## config.mk

```make
export PLATFORM = asap7
export DESIGN_NAME = uart_rx
export DESIGN_NICKNAME = d
export VERILOG_FILES = /design/src/rtl/uart_rx.sv
export SDC_FILE = /design/constraint.sdc
export NUM_CORES = 1
export LEC_CHECK = 0
export BUFFER_PORTS_ARGS = -buffer_cell BUFx4_ASAP7_75t_R
export CAP_MARGIN = 20
export CORE_MARGIN = 2
export CORE_UTILIZATION = 50
export CORNER = TC
export CTS_CLUSTER_SIZE = 10
export DETAILED_ROUTE_END_ITERATION = 7
export GPL_ROUTABILITY_DRIVEN = 0
export GPL_TIMING_DRIVEN = 1
export HOLD_SLACK_MARGIN = 2.0
export PLACE_DENSITY = 0.86
export RECOVER_POWER = 50
export SYNTH_ARGS = -nofsm -noshare
export SYNTH_HDL_FRONTEND = slang
export SYNTH_SLANG_ARGS = --single-unit
export TNS_END_PERCENT = 100
```

## constraint.sdc

```tcl
# times in ps, capacitances in fF
create_clock -name clk -period 235 [get_ports clk]
set_input_delay 47 -clock clk [delete_from_list [all_inputs] [get_ports clk]]
set_output_delay 47 -clock clk [all_outputs]
set_load 1 [all_outputs]
```

## src/rtl/uart_rx.sv

```systemverilog
// 8x-oversampling UART receiver (8N1, LSB first) driven by the baud generator's bclk_8.
// Presents each received byte with a valid/read handshake and sticky framing/overrun flags.
module uart_rx #(
  parameter int DATA_BITS = 8,
  parameter int OSR       = 8,
  parameter int MID       = 4
) (
  input  logic                 clk,
  input  logic                 rst,
  input  logic                 bclk_8,
  input  logic                 rx,
  input  logic                 rd,
  output logic [DATA_BITS-1:0] data_out,
  output logic                 data_valid,
  output logic                 frame_err,
  output logic                 overrun,
  output logic                 busy
);

  localparam int TW = (OSR > 1) ? $clog2(OSR) : 1;
  localparam int BW = (DATA_BITS > 1) ? $clog2(DATA_BITS) : 1;

  localparam logic [2:0] IDLE      = 3'd0;
  localparam logic [2:0] START     = 3'd1;
  localparam logic [2:0] DATA      = 3'd2;
  localparam logic [2:0] STOP      = 3'd3;
  localparam logic [2:0] WAIT_IDLE = 3'd4;

  localparam logic [TW-1:0] T_LAST = TW'(OSR - 1);
  localparam logic [TW-1:0] T_MID  = TW'(MID - 1);
  localparam logic [BW-1:0] B_LAST = BW'(DATA_BITS - 1);

  logic                 rx_meta;
  logic                 rx_s;
  logic                 bclk_8_q;
  logic                 tick;
  logic [2:0]           state;
  logic [TW-1:0]        tcnt;
  logic [BW-1:0]        bcnt;
  logic [DATA_BITS-1:0] shreg;
  logic                 done;
  logic                 rd_ok;

  // Input stage: rx synchroniser (preset to idle) and bclk_8 rising-edge detect
  always_ff @(posedge clk or negedge rst) begin
    if (!rst) begin
      rx_meta  <= 1'b1;
      rx_s     <= 1'b1;
      bclk_8_q <= 1'b0;
    end else begin
      rx_meta  <= rx;
      rx_s     <= rx_meta;
      bclk_8_q <= bclk_8;
    end
  end

  assign tick  = bclk_8 & ~bclk_8_q;
  assign done  = (state == STOP) && tick && (tcnt == T_LAST);
  assign rd_ok = rd & data_valid;
  assign busy  = (state != IDLE);

  // Frame sequencing: start detect at clk resolution, all bit timing on tick
  always_ff @(posedge clk or negedge rst) begin
    if (!rst) begin
      state <= IDLE;
      tcnt  <= '0;
      bcnt  <= '0;
    end else begin
      case (state)
        IDLE: begin
          if (!rx_s) begin
            state <= START;
            tcnt  <= '0;
          end
        end
        START: begin
          if (tick) begin
            if (tcnt == T_MID) begin
              tcnt  <= '0;
              bcnt  <= '0;
              state <= rx_s ? IDLE : DATA;
            end else begin
              tcnt <= tcnt + TW'(1);
            end
          end
        end
        DATA: begin
          if (tick) begin
            if (tcnt == T_LAST) begin
              tcnt <= '0;
              if (bcnt == B_LAST) state <= STOP;
              else                bcnt  <= bcnt + BW'(1);
            end else begin
              tcnt <= tcnt + TW'(1);
            end
          end
        end
        STOP: begin
          if (tick) begin
            if (tcnt == T_LAST) begin
              tcnt  <= '0;
              state <= rx_s ? IDLE : WAIT_IDLE;
            end else begin
              tcnt <= tcnt + TW'(1);
            end
          end
        end
        WAIT_IDLE: begin
          if (rx_s) state <= IDLE;
        end
        default: state <= IDLE;
      endcase
    end
  end

  // Datapath shift register; every bit is rewritten before it is ever presented
  always_ff @(posedge clk) begin
    if (state == DATA && tick && tcnt == T_LAST)
      shreg <= {rx_s, shreg[DATA_BITS-1:1]};
  end

  // Output stage: frame completion takes priority over a simultaneous read
  always_ff @(posedge clk or negedge rst) begin
    if (!rst) begin
      data_out   <= '0;
      data_valid <= 1'b0;
      frame_err  <= 1'b0;
      overrun    <= 1'b0;
    end else if (done) begin
      data_out   <= shreg;
      data_valid <= 1'b1;
      overrun    <= rd_ok ? 1'b0 : (overrun | data_valid);
      frame_err  <= (rd_ok ? 1'b0 : frame_err) | ~rx_s;
    end else if (rd_ok) begin
      data_valid <= 1'b0;
      frame_err  <= 1'b0;
      overrun    <= 1'b0;
    end
  end

endmodule

```

======== After elaboration in Yosys (flattened, before gate mapping) ========
Index checks and enable logic that the tools add are counted.
word-level totals
  flip-flop bits (word level) ............. 31
  bits of input ports ..................... 5
  word-level logic and storage cells ...... 80
  output and inout bits ................... 12
cells by class
  mux-type cells .......................... 30
  reductions and logical operators ........ 13
  eq/ne operators ......................... 18
  bitwise logic cells ..................... 6
  add/subtract/negate cells ............... 2
operators by type and width
  cell                 number
  $mux 3               20
  $ne 2x2->1 const B   9
  $pmux 3 s5           1
  $eq 3x2->1 const B   3
  $eq 3x3->1 const B   3
  $pmux 3 s3           1
  $reduce_and 9->1     1
  $add 3x1->3 const B  2
  $mux 1               6
  $pmux 3 s2           1
  $reduce_and 6->1     1
  $reduce_bool 3->1    2
  $logic_and 1x1->1    4
  $ne 2x1->1 const B   2
  $reduce_and 4->1     1
  $reduce_bool 2->1    2
  $eq 3x1->1 const B   1
  $logic_not 3->1      1
  $and 1x1->1          2
  $mux 2               1
  $not 1->1            2
  $or 1x1->1           2
  $reduce_or 2->1      1

======== Depth between registers and ports, before layout ========
Gate-level depths: netlist of the first run.
  word-level depth ........................ 5
  mapped depth ............................ 7
  gate-level depth less buffers ........... 5

======== Worst setup path before layout of the first run ========
OpenSTA, ideal clock, no wires.
  path kind ............................... register -> register
  from .................................... register state[1]
  to ...................................... register state[1]
  required time ........................... 216.2 ps
  setup time .............................. 18.8 ps
  cell stages (with the launch flop) ...... 8
  setup slack ............................. -29.2 ps
  clock period less this slack ............ 264.2 ps
  buffers on the path ..................... 2
  arrival time ............................ 245.4 ps
  cells stage by stage .................... DFFASRHQNx1 -> BUFx6f -> XOR2x1 -> OR4x1 -> AO221x1 -> BUFx6f -> NAND2x1 -> OA21x2
between the ends
  longest elaborated chain between the ends .. 3
  elaborated cells on any way between the ends .. 16
  classes of those cells .................. eq/ne (13); mux (1); reduce/logical (2)
RTL lines
  item                                                line  source
  from (decl)                                         37    logic [2:0] state;
  from (signal assigned)                              81    state <= rx_s ? IDLE : DATA;
  from (signal assigned)                              102   state <= rx_s ? IDLE : WAIT_IDLE;
  $eq 3x2->1 (tied with other cells)                  69    case (state)
  $ne 2x2->1 (no line) or $ne 2x1->1 (tied branches)  -
  $reduce_and 9->1 (no line)                          -
Several ways; a longest one is shown, not always the timed one.
A chain may end at the register's enable or synchronous reset.

======== Final worst setup path of the first run ========
Same ends and word-level chain as after synthesis.

==> summary.txt, run 1 <==
STA
  • FMAX: 3690 MHz
  • Fraction of the cycle the final worst path needs: 115%
  • Setup repair after global routing missed its margin: true
  • Final hold violation count: 0
  • Number of endpoints failing setup at the final stage: 28
  • Measured slew at the worst slew-check pin: 103 ps
  • Final critical-path required period: 271 ps
  • Final setup slack of the worst path: -36.1 ps
  • Max-Slew Margin vs Limit: 67.7%
  • Final Max Slew Viols: 0
  • Setup Total Neg Slack: -545 ps
  • Worst clock skew: 5.69 ps
  • Smallest hold slack: 7.82 ps

Power and ir drop
  • Total power divided by cell area: 24000 nW/µm²
  • Worst IR Drop VDD: 12.3 mV
  • Static power due to leakage: 0.0310 µW

Logic synthesis
  • Share of async-settable or async-resettable flops after synthesis: 74.2%
  • Most common flop cell mapped by yosys: DFFASRHQNx1_ASAP7_75t_R
  • Synthesis-stage register bit count: 31
  • Yosys warns: 1
  • Top-area cell type share of the netlist area: 39.7%
  • Largest area contributor in the netlist: DFFASRHQNx1_ASAP7_75t_R
  • Post-Syn Area per Cell: 0.146 µm²
  • Proportion of synthesized chip area in sequential cells: 50.3%
  • Most common cell in the synthesized netlist: DFFASRHQNx1_ASAP7_75t_R
  • Synth top cells by count: DFFASRHQNx1_ASAP7_75t_R (23), INVx1_ASAP7_75t_R (21), NAND2x1_ASAP7_75t_R (14)
  • Cell types with the largest area share after synthesis: DFFASRHQNx1_ASAP7_75t_R (40%), DFFHQNx1_ASAP7_75t_R (11%), AOI21x1_ASAP7_75t_R (6.4%), NAND2x1_ASAP7_75t_R (5.6%), OA21x2_ASAP7_75t_R (5.6%)
  • Synthesized cell area: 22.0 µm²
  • Number of unique standard cell types used by synthesis: 29
  • Mapped Cells: 151

Clocking
  • CTS clock-pin slew for the worst setup and hold paths: 34 ps
  • Number of clock sinks: 31
  • CTS tree: done
  • Worst skew pair latency: 53 ps
  • Maximum clock path buffer count: 2
  • Clock root buffer: BUFx2_ASAP7_75t_R
  • Total number of H-tree levels: 2
  • Clock buffer count from CTS: 5

Routing
  • Mean number of vias per cell: 6.23
  • Total wire length after detailed routing: 527 µm
  • Antenna violation net count after detailed routing: 0
  • Post-route DRC violation count: 0
  • 1st-pass router iterations: 4
  • First DRT Iteration DRCs: 43
  • Wire per inst: 1.88 µm
  • Via count of the routed design: 1744

Floorplanning
  • Area of the die: 113 µm²
  • Chip height: 10.6 µm
  • Horiz. Die Dim: 10.6 µm
  • I/O pin cnt: 17
  • Core Rows: 23
  • CORE AREA: 40.6 µm²
  • Initial standard-cell utilization of the core: 54.2%

Status
  • Failing checks: negative setup slack
  • Result of the run: finished, violations left

Worst setup path
  • Critical Path Sink Type: flop
  • Worst setup SP type: flop
  • Start-to-end type of the worst setup path: flop to flop
  • Maximum net fanout on the critical path: 6
  • Critical Path RT: 276 ps
  • Data arrival, critical path: 312 ps

Hold path
  • Type of the worst min-delay path: input pin to flop

Final layout
  • Diode insertion count for antenna repair: 0
  • Layout net count: 238
  • Layout Utilization: 81.1%
  • Ratio of cells with drive above 1 in the final layout: 48.7%
  • Area growth, synth to finish: 49.8%

Place
  • Port bufs: 16
  • DP Wirelength: 310 µm

Global route
  • GR Overflow Total: 0
  • Via count of the first global-routing pass: 1611
  • All-layer global routing usage: 5.68%
  • Wire length of the first global-routing pass: 808 µm
  • Maximum number of pins on one net before global-route repair: 24

Job
  • Max-cap violations: 0
[final cells by class]
| class | instances | area [µm²] |
|---|---|---|
| Multi-Input combinational cell | 92 | 10.7 |
| Inverter | 21 | 0.962 |
| Sequential cell | 31 | 11.1 |
| Timing Repair Buffer | 59 | 6.36 |
| Clock buffer | 8 | 1.44 |
| Tap cell | 46 | 1.34 |
| Tie cell | 23 | 1.01 |
| Fill cell | 129 | 7.67 |
[critical path, stage by stage, from the launching register on]
cell	delay, ps
DFFASRHQNx1_ASAP7_75t_R	67
BUFx3_ASAP7_75t_R	25
XOR2x1_ASAP7_75t_R	24
OR4x1_ASAP7_75t_R	49
AO221x2_ASAP7_75t_R	53
NAND2x1_ASAP7_75t_R	16
OA21x2_ASAP7_75t_R	23
[stage by stage]
step / setup WS (ps) / std cells / total power, µW / cell area, µm²
after detailed placement: -30.8 / 251 / 484 / 27.4
after floorplan: -28.5 / 173 / 402 / 22.9
final: -36.1 / 280 / 788 / 32.9
after global placement: -22.6 / 251 / 474 / 27.4
after global routing: -40.9 / 280 / 807 / 32.9
after CTS: -28.6 / 277 / 750 / 31.8
[routing by layer]
| layer | GRT usage [%] | routed length, µm | vias to the layer above |
|---|---|---|---|
| M3 | 12.8 | 290 | 118 |
| M4 | 2.20 | 48 | 21 |
| M1 | - | - | 637 |
| M5 | 1.67 | 11 | 0 |
| M7 | 0 | 0 | - |
| M6 | 0 | 0 | 0 |
| M2 | 10.7 | 176 | 968 |
[cells in the final DEF, fill, tap and decap left out, types with 5 or more instances in the layout]
master / n
OR3x1_ASAP7_75t_R: 6
DFFHQNx1_ASAP7_75t_R: 8
BUFx4_ASAP7_75t_R: 14
BUFx3_ASAP7_75t_R: 25
BUFx6f_ASAP7_75t_R: 15
AO21x1_ASAP7_75t_R: 6
AND2x4_ASAP7_75t_R: 5
INVx1_ASAP7_75t_R: 20
AOI21x1_ASAP7_75t_R: 12
NAND2x2_ASAP7_75t_R: 11
TIEHIx1_ASAP7_75t_R: 23
OA21x2_ASAP7_75t_R: 12
AND2x2_ASAP7_75t_R: 6
DFFASRHQNx1_ASAP7_75t_R: 23
BUFx2_ASAP7_75t_R: 9
[logic make-up (layout without fill, tap and decap cells)]
logic type	Yosys count	in the layout	share of synthesized area (%)
simple gates	49	49	20.5
compound gates	41	41	20.6
flops	31	31	50.3
buf+inv	27	88	6.90
xor+xnor	2	2	1.53
other cells	1	23	0.199
[power by group]
| group | switching, µW | internal [µW] | total [µW] |
|---|---|---|---|
| sequential | 18.2 | 161 | 179 |
| combinational | 192 | 234 | 427 |
| clock | 58.4 | 123 | 182 |
[path summary, 6_finish.rpt]
check,startpoint,endpoint,slack [ps],depth (start not counted)
worst max-delay path,state[1]$_DFFE_PN0P_,state[1]$_DFFE_PN0P_,-36,6
worst min-delay path,rd,data_valid$_DFFE_PN0P_,8,2
worst max register to register,state[1]$_DFFE_PN0P_,state[1]$_DFFE_PN0P_,-36,6
worst min register to register,rx_meta$_DFF_PN1_,rx_s$_DFF_PN1_,47,1
max in group asynchronous,rst,rx_meta$_DFF_PN1_,159,2
min in group asynchronous,rst,data_out[7]$_DFFE_PN0P_,20,2
[registers in the layout, indices dropped and copies added, names as in the netlist, 3 cells and up]
register,count
data_out,8
state,3
shreg,8
tcnt,3
bcnt,3
[what timing repair did]
item                                   4_1_cts  5_1_grt
endpoints found under the hold margin       23        0
resized for setup                           32       17
setup endpoints to repair                   26       30
gates cloned                                 2        0
setup buffers                               13        3
hold buffers                                 3        0
pin swaps                                   21       12
Note: power is estimated with default switching activity, not from simulation.
==> run 2: changes to the inputs <==
- CORE_UTILIZATION: 50 -> 52
- PLACE_DENSITY: 0.86 -> 0.88
==> summary.txt, run 2 (synthesis results as in run 1) <==
Routing
  • Antenna violation net count after detailed routing: 0 (unchanged)
  • Wire per inst: 1.71 µm (-8.9%)
  • Via count of the routed design: 1716 (-1.6%)
  • 1st-pass router iterations: 3 (-1)
  • Mean number of vias per cell: 6.22 (-0.18%)
  • Post-route DRC violation count: 0 (unchanged)
  • Total wire length after detailed routing: 473 µm (-10%)
  • First DRT Iteration DRCs: 31 (-28%)

Final layout
  • Most common library cell in the layout ignoring fill and taps: BUFx3_ASAP7_75t_R
  • Highest-count cells in the layout ignoring fill and taps: BUFx3_ASAP7_75t_R (24), DFFASRHQNx1_ASAP7_75t_R (23), TIEHIx1_ASAP7_75t_R (23)
  • Total of fill cells in the finished design: 149 (+16%)
  • Largest registers: data_out x8, shreg x8
  • Diode insertion count for antenna repair: 0 (unchanged)
  • Layout net count: 234 (-1.7%)
  • Area growth, synth to finish: 40.1%
  • Ratio of cells with drive above 1 in the final layout: 43.5% (-5.2 points)
  • Final cell area excluding filler cells: 30.8 µm² (-6.4%)

Power and ir drop
  • Total power divided by cell area: 23000 nW/µm² (-4.0%)
  • Register share of total power: 25.6% (+2.8 points)
  • Sum of internal, switching and leakage power: 708 µW (-10%)
  • Clock share of power: 15.6% (-7.5 points)
  • Static power due to leakage: 0.0272 µW (-12%)
  • Worst IR Drop VDD: 10.5 mV (-15%)
  • Switching Fraction: 36.4% (+2.2 points)
  • Combinational Power Share: 58.8% (+4.6 points)
  • P_int: 450 µW (-13%)
  • Switching power summed over all nets: 258 µW (-4.3%)

Hold path
  • Type of the worst min-delay path: input pin to flop

Worst setup path
  • Maximum net fanout on the critical path: 4 (-2)
  • Data arrival, critical path: 313 ps (about the same)
  • Start-to-end type of the worst setup path: flop to flop
  • Worst setup SP type: flop
  • Critical Path Sink Type: flop
  • Critical Path RT: 277 ps (about the same)

Clocking
  • Worst skew pair latency: 53 ps (about the same)
  • CTS clock-pin slew for the worst setup and hold paths: 32 ps (-2 ps)
  • Clock buffer count from CTS: 5 (unchanged)
  • Maximum clock path buffer count: 2 (unchanged)
  • Clock root buffer: BUFx2_ASAP7_75t_R
  • CTS tree: done
  • Total number of H-tree levels: 2 (unchanged)
  • Number of clock sinks: 31 (unchanged)

Floorplanning
  • Chip height: 10.5 µm (-1.2%)
  • I/O pin cnt: 17 (unchanged)
  • CORE AREA: 39.9 µm² (-1.7%)
  • Core Rows: 23 (unchanged)
  • Horiz. Die Dim: 10.5 µm (-1.2%)
  • Initial standard-cell utilization of the core: 55.1% (+0.91 points)
  • Area of the die: 110 µm² (-2.4%)

STA
  • FMAX: 3690 MHz (about the same)
  • Number of endpoints failing setup at the final stage: 19 (-32%)
  • Worst clock skew: 5.21 ps (-0.480 ps)
  • Smallest hold slack: 8.84 ps (+1.03 ps)
  • Final Max Slew Viols: 0 (unchanged)
  • Final setup slack of the worst path: -36.3 ps (-0.201 ps)
  • Max-Slew Margin vs Limit: 67.5% (-0.21 points)
  • Fraction of the cycle the final worst path needs: 115% (about the same)
  • Setup Total Neg Slack: -428 ps (+118 ps)
  • Setup repair after global routing missed its margin: true
  • Measured slew at the worst slew-check pin: 104 ps (+0.684 ps)
  • Final critical-path required period: 271 ps (+0.201 ps)
  • Final hold violation count: 0 (unchanged)

Global route
  • Via count of the first global-routing pass: 1565 (-2.9%)
  • M3 usage: 10.9% (-1.9 points)
  • All-layer global routing usage: 5.29% (-0.39 points)
  • Maximum number of pins on one net before global-route repair: 24 (unchanged)
  • Highest-utilization routing layer at the global route stage: M3
  • M2 routing resource usage after global routing: 10.8% (+0.067 points)
  • GR Overflow Total: 0 (unchanged)
  • Global-route M4 utilization: 2.19% (-0.0092 points)
  • Wire length of the first global-routing pass: 741 µm (-8.3%)

Place
  • Post-Place Cell Area: 27.5 µm² (+0.32%)
  • Port bufs: 16 (unchanged)
  • Pre-CTS worst setup slack: -29.4 ps (+1.41 ps)
  • DP Wirelength: 303 µm (-2.4%)

Status
  • Result of the run: finished, violations left
  • Failing checks: negative setup slack

Job
  • Max-cap violations: 0 (unchanged)
==> run 2: cell count changes in the layout (fill, tap and decap cells not counted), moves of 2 or more <==
| cell | previous run | this run |
|---|---|---|
| NAND2x1_ASAP7_75t_R | 3 | 12 |
| NAND2x2_ASAP7_75t_R | 11 | 2 |
| AND2x2_ASAP7_75t_R | 6 | 10 |
| AND2x4_ASAP7_75t_R | 5 | 1 |
| BUFx6f_ASAP7_75t_R | 15 | 12 |
| BUFx24_ASAP7_75t_R | 2 | 0 |
==> run 2: critical path, stage by stage, from the launching register on <==
cell,delay (ps)
DFFASRHQNx1_ASAP7_75t_R,71
BUFx3_ASAP7_75t_R,27
XOR2x1_ASAP7_75t_R,24
OR4x1_ASAP7_75t_R,49
AO221x2_ASAP7_75t_R,49
NAND2x1_ASAP7_75t_R,16
OA21x2_ASAP7_75t_R,23
==> run 2: metrics by stage <==
| step | utilization (%) | instances |
|---|---|---|
| global route | 77.2 | 276 |
| floorplan | - | 173 |
| global placement | 68.9 | 252 |
| detailed placement | 68.9 | 252 |
| finish | 77.2 | 276 |
| CTS | 75.9 | 273 |
==> run 2: cell type report <==
cell class,instances,area (µm²),share of cell area (%)
flip-flops and latches,31,11.1,35.9
multi-input cells,92,9.75,31.7
repair buffers,55,5.83,18.9
well taps,46,1.34,4.36
tie cells,23,1.01,3.27
inverters,21,0.991,3.22
clock buffers,7,0.744,2.41
clock inverters,1,0.0729,0.237
==> run 2: timing repair <==
| item | in CTS | in global routing |
|---|---|---|
| hold buffers | 3 | 0 |
| pin swaps | 11 | 13 |
| endpoints found under the setup margin | 25 | 30 |
| gates resized for setup | 20 | 11 |
| setup buffers | 8 | 5 |
| hold endpoints to repair | 23 | 0 |
| cloned | 2 | 0 |
==> run 2: worst paths after layout <==
check,from,to,slack [ps],cells after the start
hold / removal,rd,data_valid$_DFFE_PN0P_,9,2
setup / recovery,state[1]$_DFFE_PN0P_,state[1]$_DFFE_PN0P_,-36,6
min in group asynchronous,rst,bclk_8_q$_DFF_PN0_,19,2
max in group asynchronous,rst,rx_s$_DFF_PN1_,160,2
hold reg to reg,rx_meta$_DFF_PN1_,rx_s$_DFF_PN1_,47,1
setup reg to reg,state[1]$_DFFE_PN0P_,state[1]$_DFFE_PN0P_,-36,6
==> run 2: power by group through the flow <==
stage / clock (µW) / combinational (µW) / sequential (µW)
4_1_cts: 110 / 382 / 181
5_1_grt: 117 / 428 / 182
6_report: 111 / 416 / 181
2_1_floorplan: 0 / 217 / 185
3_5_place_dp: 0 / 299 / 187
3_3_place_gp: 0 / 293 / 186
==> run 2: routing by layer <==
| layer | routed length, µm | vias up |
|---|---|---|
| M1 | - | 629 |
| M2 | 149 | 903 |
| M3 | 247 | 159 |
| M4 | 60 | 25 |
| M5 | 16 | 0 |
| M6 | 0 | 0 |
| M7 | 0 | - |
==> run 3: changes to the inputs <==
- BUFFER_PORTS_ARGS: -buffer_cell BUFx4_ASAP7_75t_R -> -buffer_cell BUFx2_ASAP7_75t_R
==> summary.txt, run 3 (synthesis results as in run 1) <==
Clocking
  • Clock root buffer: BUFx2_ASAP7_75t_R
  • Total number of H-tree levels: 2 (unchanged)
  • Worst skew pair latency: 53 ps (about the same)
  • Number of clock sinks: 31 (unchanged)
  • CTS tree: done
  • Maximum clock path buffer count: 2 (unchanged)
  • Clock buffer count from CTS: 5 (unchanged)
  • CTS clock-pin slew for the worst setup and hold paths: 35 ps (+3 ps)

Floorplanning
  • Core Rows: 23 (unchanged)
  • Area of the die: 110 µm² (unchanged)
  • CORE AREA: 39.9 µm² (unchanged)
  • I/O pin cnt: 17 (unchanged)
  • Initial standard-cell utilization of the core: 55.1% (unchanged)
  • Horiz. Die Dim: 10.5 µm (unchanged)
  • Chip height: 10.5 µm (unchanged)

Status
  • Result of the run: finished, violations left
  • Failing checks: negative setup slack

Hold path
  • Type of the worst min-delay path: input pin to async pin

Worst setup path
  • Start-to-end type of the worst setup path: flop to flop
  • Setup slack on the worst flop-to-flop path: -38 ps (-2 ps)
  • Data arrival, critical path: 309 ps (-4 ps)
  • Maximum net fanout on the critical path: 6 (+2)
  • Worst setup SP type: flop
  • Critical Path Sink Type: flop
  • Critical Path RT: 271 ps (-6 ps)

Job
  • Max-cap violations: 0 (unchanged)

Final layout
  • Diode insertion count for antenna repair: 0 (unchanged)
  • Area growth, synth to finish: 42.1%
  • Most common library cell in the layout ignoring fill and taps: BUFx3_ASAP7_75t_R
  • Layout net count: 240 (+2.6%)
  • Highest-count cells in the layout ignoring fill and taps: BUFx3_ASAP7_75t_R (35), DFFASRHQNx1_ASAP7_75t_R (23), TIEHIx1_ASAP7_75t_R (23), BUFx2_ASAP7_75t_R (23), INVx1_ASAP7_75t_R (20)
  • Largest registers: data_out x8, shreg x8
  • Ratio of cells with drive above 1 in the final layout: 47.5% (+4.0 points)

Power and ir drop
  • Total power divided by cell area: 21700 nW/µm² (-5.4%)
  • Switching Fraction: 39.1% (+2.7 points)
  • Register share of total power: 26.5% (+0.9 points)
  • Clock share of power: 15.3% (-0.3 points)
  • Switching power summed over all nets: 265 µW (+3.0%)
  • Worst IR Drop VDD: 9.89 mV (-5.8%)
  • Static power due to leakage: 0.0277 µW (+1.6%)
  • P_int: 413 µW (-8.3%)
  • Combinational Power Share: 58.2% (-0.6 points)

Global route
  • All-layer global routing usage: 5.65% (+0.37 points)
  • Wire length of the first global-routing pass: 797 µm (+7.6%)
  • GR Overflow Total: 0 (unchanged)
  • Maximum number of pins on one net before global-route repair: 24 (unchanged)
  • Via count of the first global-routing pass: 1655 (+5.8%)

Place
  • Pre-CTS worst setup slack: -42.6 ps (-13.2 ps)
  • DP Wirelength: 327 µm (+8.0%)
  • Port bufs: 16 (unchanged)

STA
  • Measured slew at the worst slew-check pin: 104 ps (-0.508 ps)
  • Fraction of the cycle the final worst path needs: 116% (+0.89 points)
  • Final hold violation count: 0 (unchanged)
  • Final critical-path required period: 273 ps (+2.10 ps)
  • Final Max Slew Viols: 0 (unchanged)
  • FMAX: 3660 MHz (-0.77%)
  • Number of endpoints failing setup at the final stage: 28 (+9)
  • Final setup slack of the worst path: -38.4 ps (-2.10 ps)
  • Setup repair after global routing missed its margin: true
  • Smallest hold slack: 3.20 ps (-5.65 ps)
  • Max-Slew Margin vs Limit: 67.6% (+0.16 points)
  • Worst clock skew: 5.40 ps (+0.190 ps)

Routing
  • Routed wire length on M3: 282 µm (+14%)
  • Antenna violation net count after detailed routing: 0 (unchanged)
  • DR WL M4: 56 µm (-6.7%)
  • Post-route DRC violation count: 0 (unchanged)
  • First DRT Iteration DRCs: 48 (+55%)
  • Sum of routed wire segments on M2: 182 µm (+22%)
  • 1st-pass router iterations: 4 (+1)
  • Total wire length after detailed routing: 545 µm (+15%)
  • Via count of the routed design: 1792 (+4.4%)
  • Mean number of vias per cell: 6.35 (+2.2%)
  • Wire per inst: 1.93 µm (+13%)
[run 3: cell types whose count changed in the layout (fill, tap and decap cells not counted), moves of 5 or more]
| cell | change |
|---|---|
| AND2x2_ASAP7_75t_R | -8 |
| AND2x4_ASAP7_75t_R | +8 |
| BUFx2_ASAP7_75t_R | +14 |
| BUFx3_ASAP7_75t_R | +11 |
| BUFx4_ASAP7_75t_R | -14 |
| BUFx6f_ASAP7_75t_R | -5 |
| NAND2x1_ASAP7_75t_R | -6 |
| NAND2x2_ASAP7_75t_R | +6 |
[run 3: routing by layer]
| layer | share of wire [%] | GRT usage [%] |
|---|---|---|
| M7 | 0 | 0 |
| M6 | 0 | 0 |
| M3 | 52 | 13.0 |
| M4 | 10 | 1.71 |
| M2 | 33 | 10.4 |
| M5 | 4.6 | 1.99 |
[run 3: worst paths after layout]
path / startpoint / to / cells past startpoint
worst max-delay path: state[0]$_DFFE_PN0P_ / state[1]$_DFFE_PN0P_ / 6
worst min-delay path: rst / data_out[6]$_DFFE_PN0P_ / 1
worst max register to register: state[0]$_DFFE_PN0P_ / state[1]$_DFFE_PN0P_ / 6
worst min register to register: rx_meta$_DFF_PN1_ / rx_s$_DFF_PN1_ / 1
max in group asynchronous: rst / rx_s$_DFF_PN1_ / 1
min in group clk: rx / rx_meta$_DFF_PN1_ / 2
[run 3: worst max-delay path, cell delays in order (launching register included)]
cell	delay, ps
DFFASRHQNx1_ASAP7_75t_R	83
BUFx3_ASAP7_75t_R	31
INVx1_ASAP7_75t_R	14
AND3x1_ASAP7_75t_R	31
AO221x2_ASAP7_75t_R	49
BUFx3_ASAP7_75t_R	25
OA21x2_ASAP7_75t_R	22
[run 3: repair_timing]
action                     CTS  global route
setup buffers               11             6
setup endpoints to repair   25            27
cloned                       2             0
hold buffers                 2             1
hold endpoints to repair     2             1
pin swaps                    9            17
resized for setup           19            15
[run 3: area by class of cell]
type / count / area, µm²
clock buffers: 6 / 0.569
clock inverters: 2 / 0.175
fillers: 158 / 8.69
inverters: 21 / 0.933
multi-input cells: 92 / 10.6
flip-flops and latches: 31 / 11.1
well taps: 46 / 1.34
tie cells: 23 / 1.01
repair buffers: 61 / 5.51
[run 3: power by group through the flow]
stage	logic, µW	clock network [µW]	registers [µW]
after floorplan	217	0	185
after global routing	405	108	181
after CTS	357	102	178
after global placement	286	0	188
after detailed placement	297	0	188
final	395	104	180
[run 3: through the flow]
stage / total power [µW] / utilization, % / TNS, ps / cells / instance area, µm²
5_1_grt: 694 / 78.2 / -726 / 282 / 31.2
2_1_floorplan: 402 / - / -258 / 173 / 22.9
3_3_place_gp: 474 / 67.4 / -283 / 252 / 26.9
6_report: 679 / 78.2 / -601 / 282 / 31.2
4_1_cts: 637 / 74.7 / -240 / 275 / 29.8
3_5_place_dp: 486 / 67.4 / -374 / 252 / 26.9
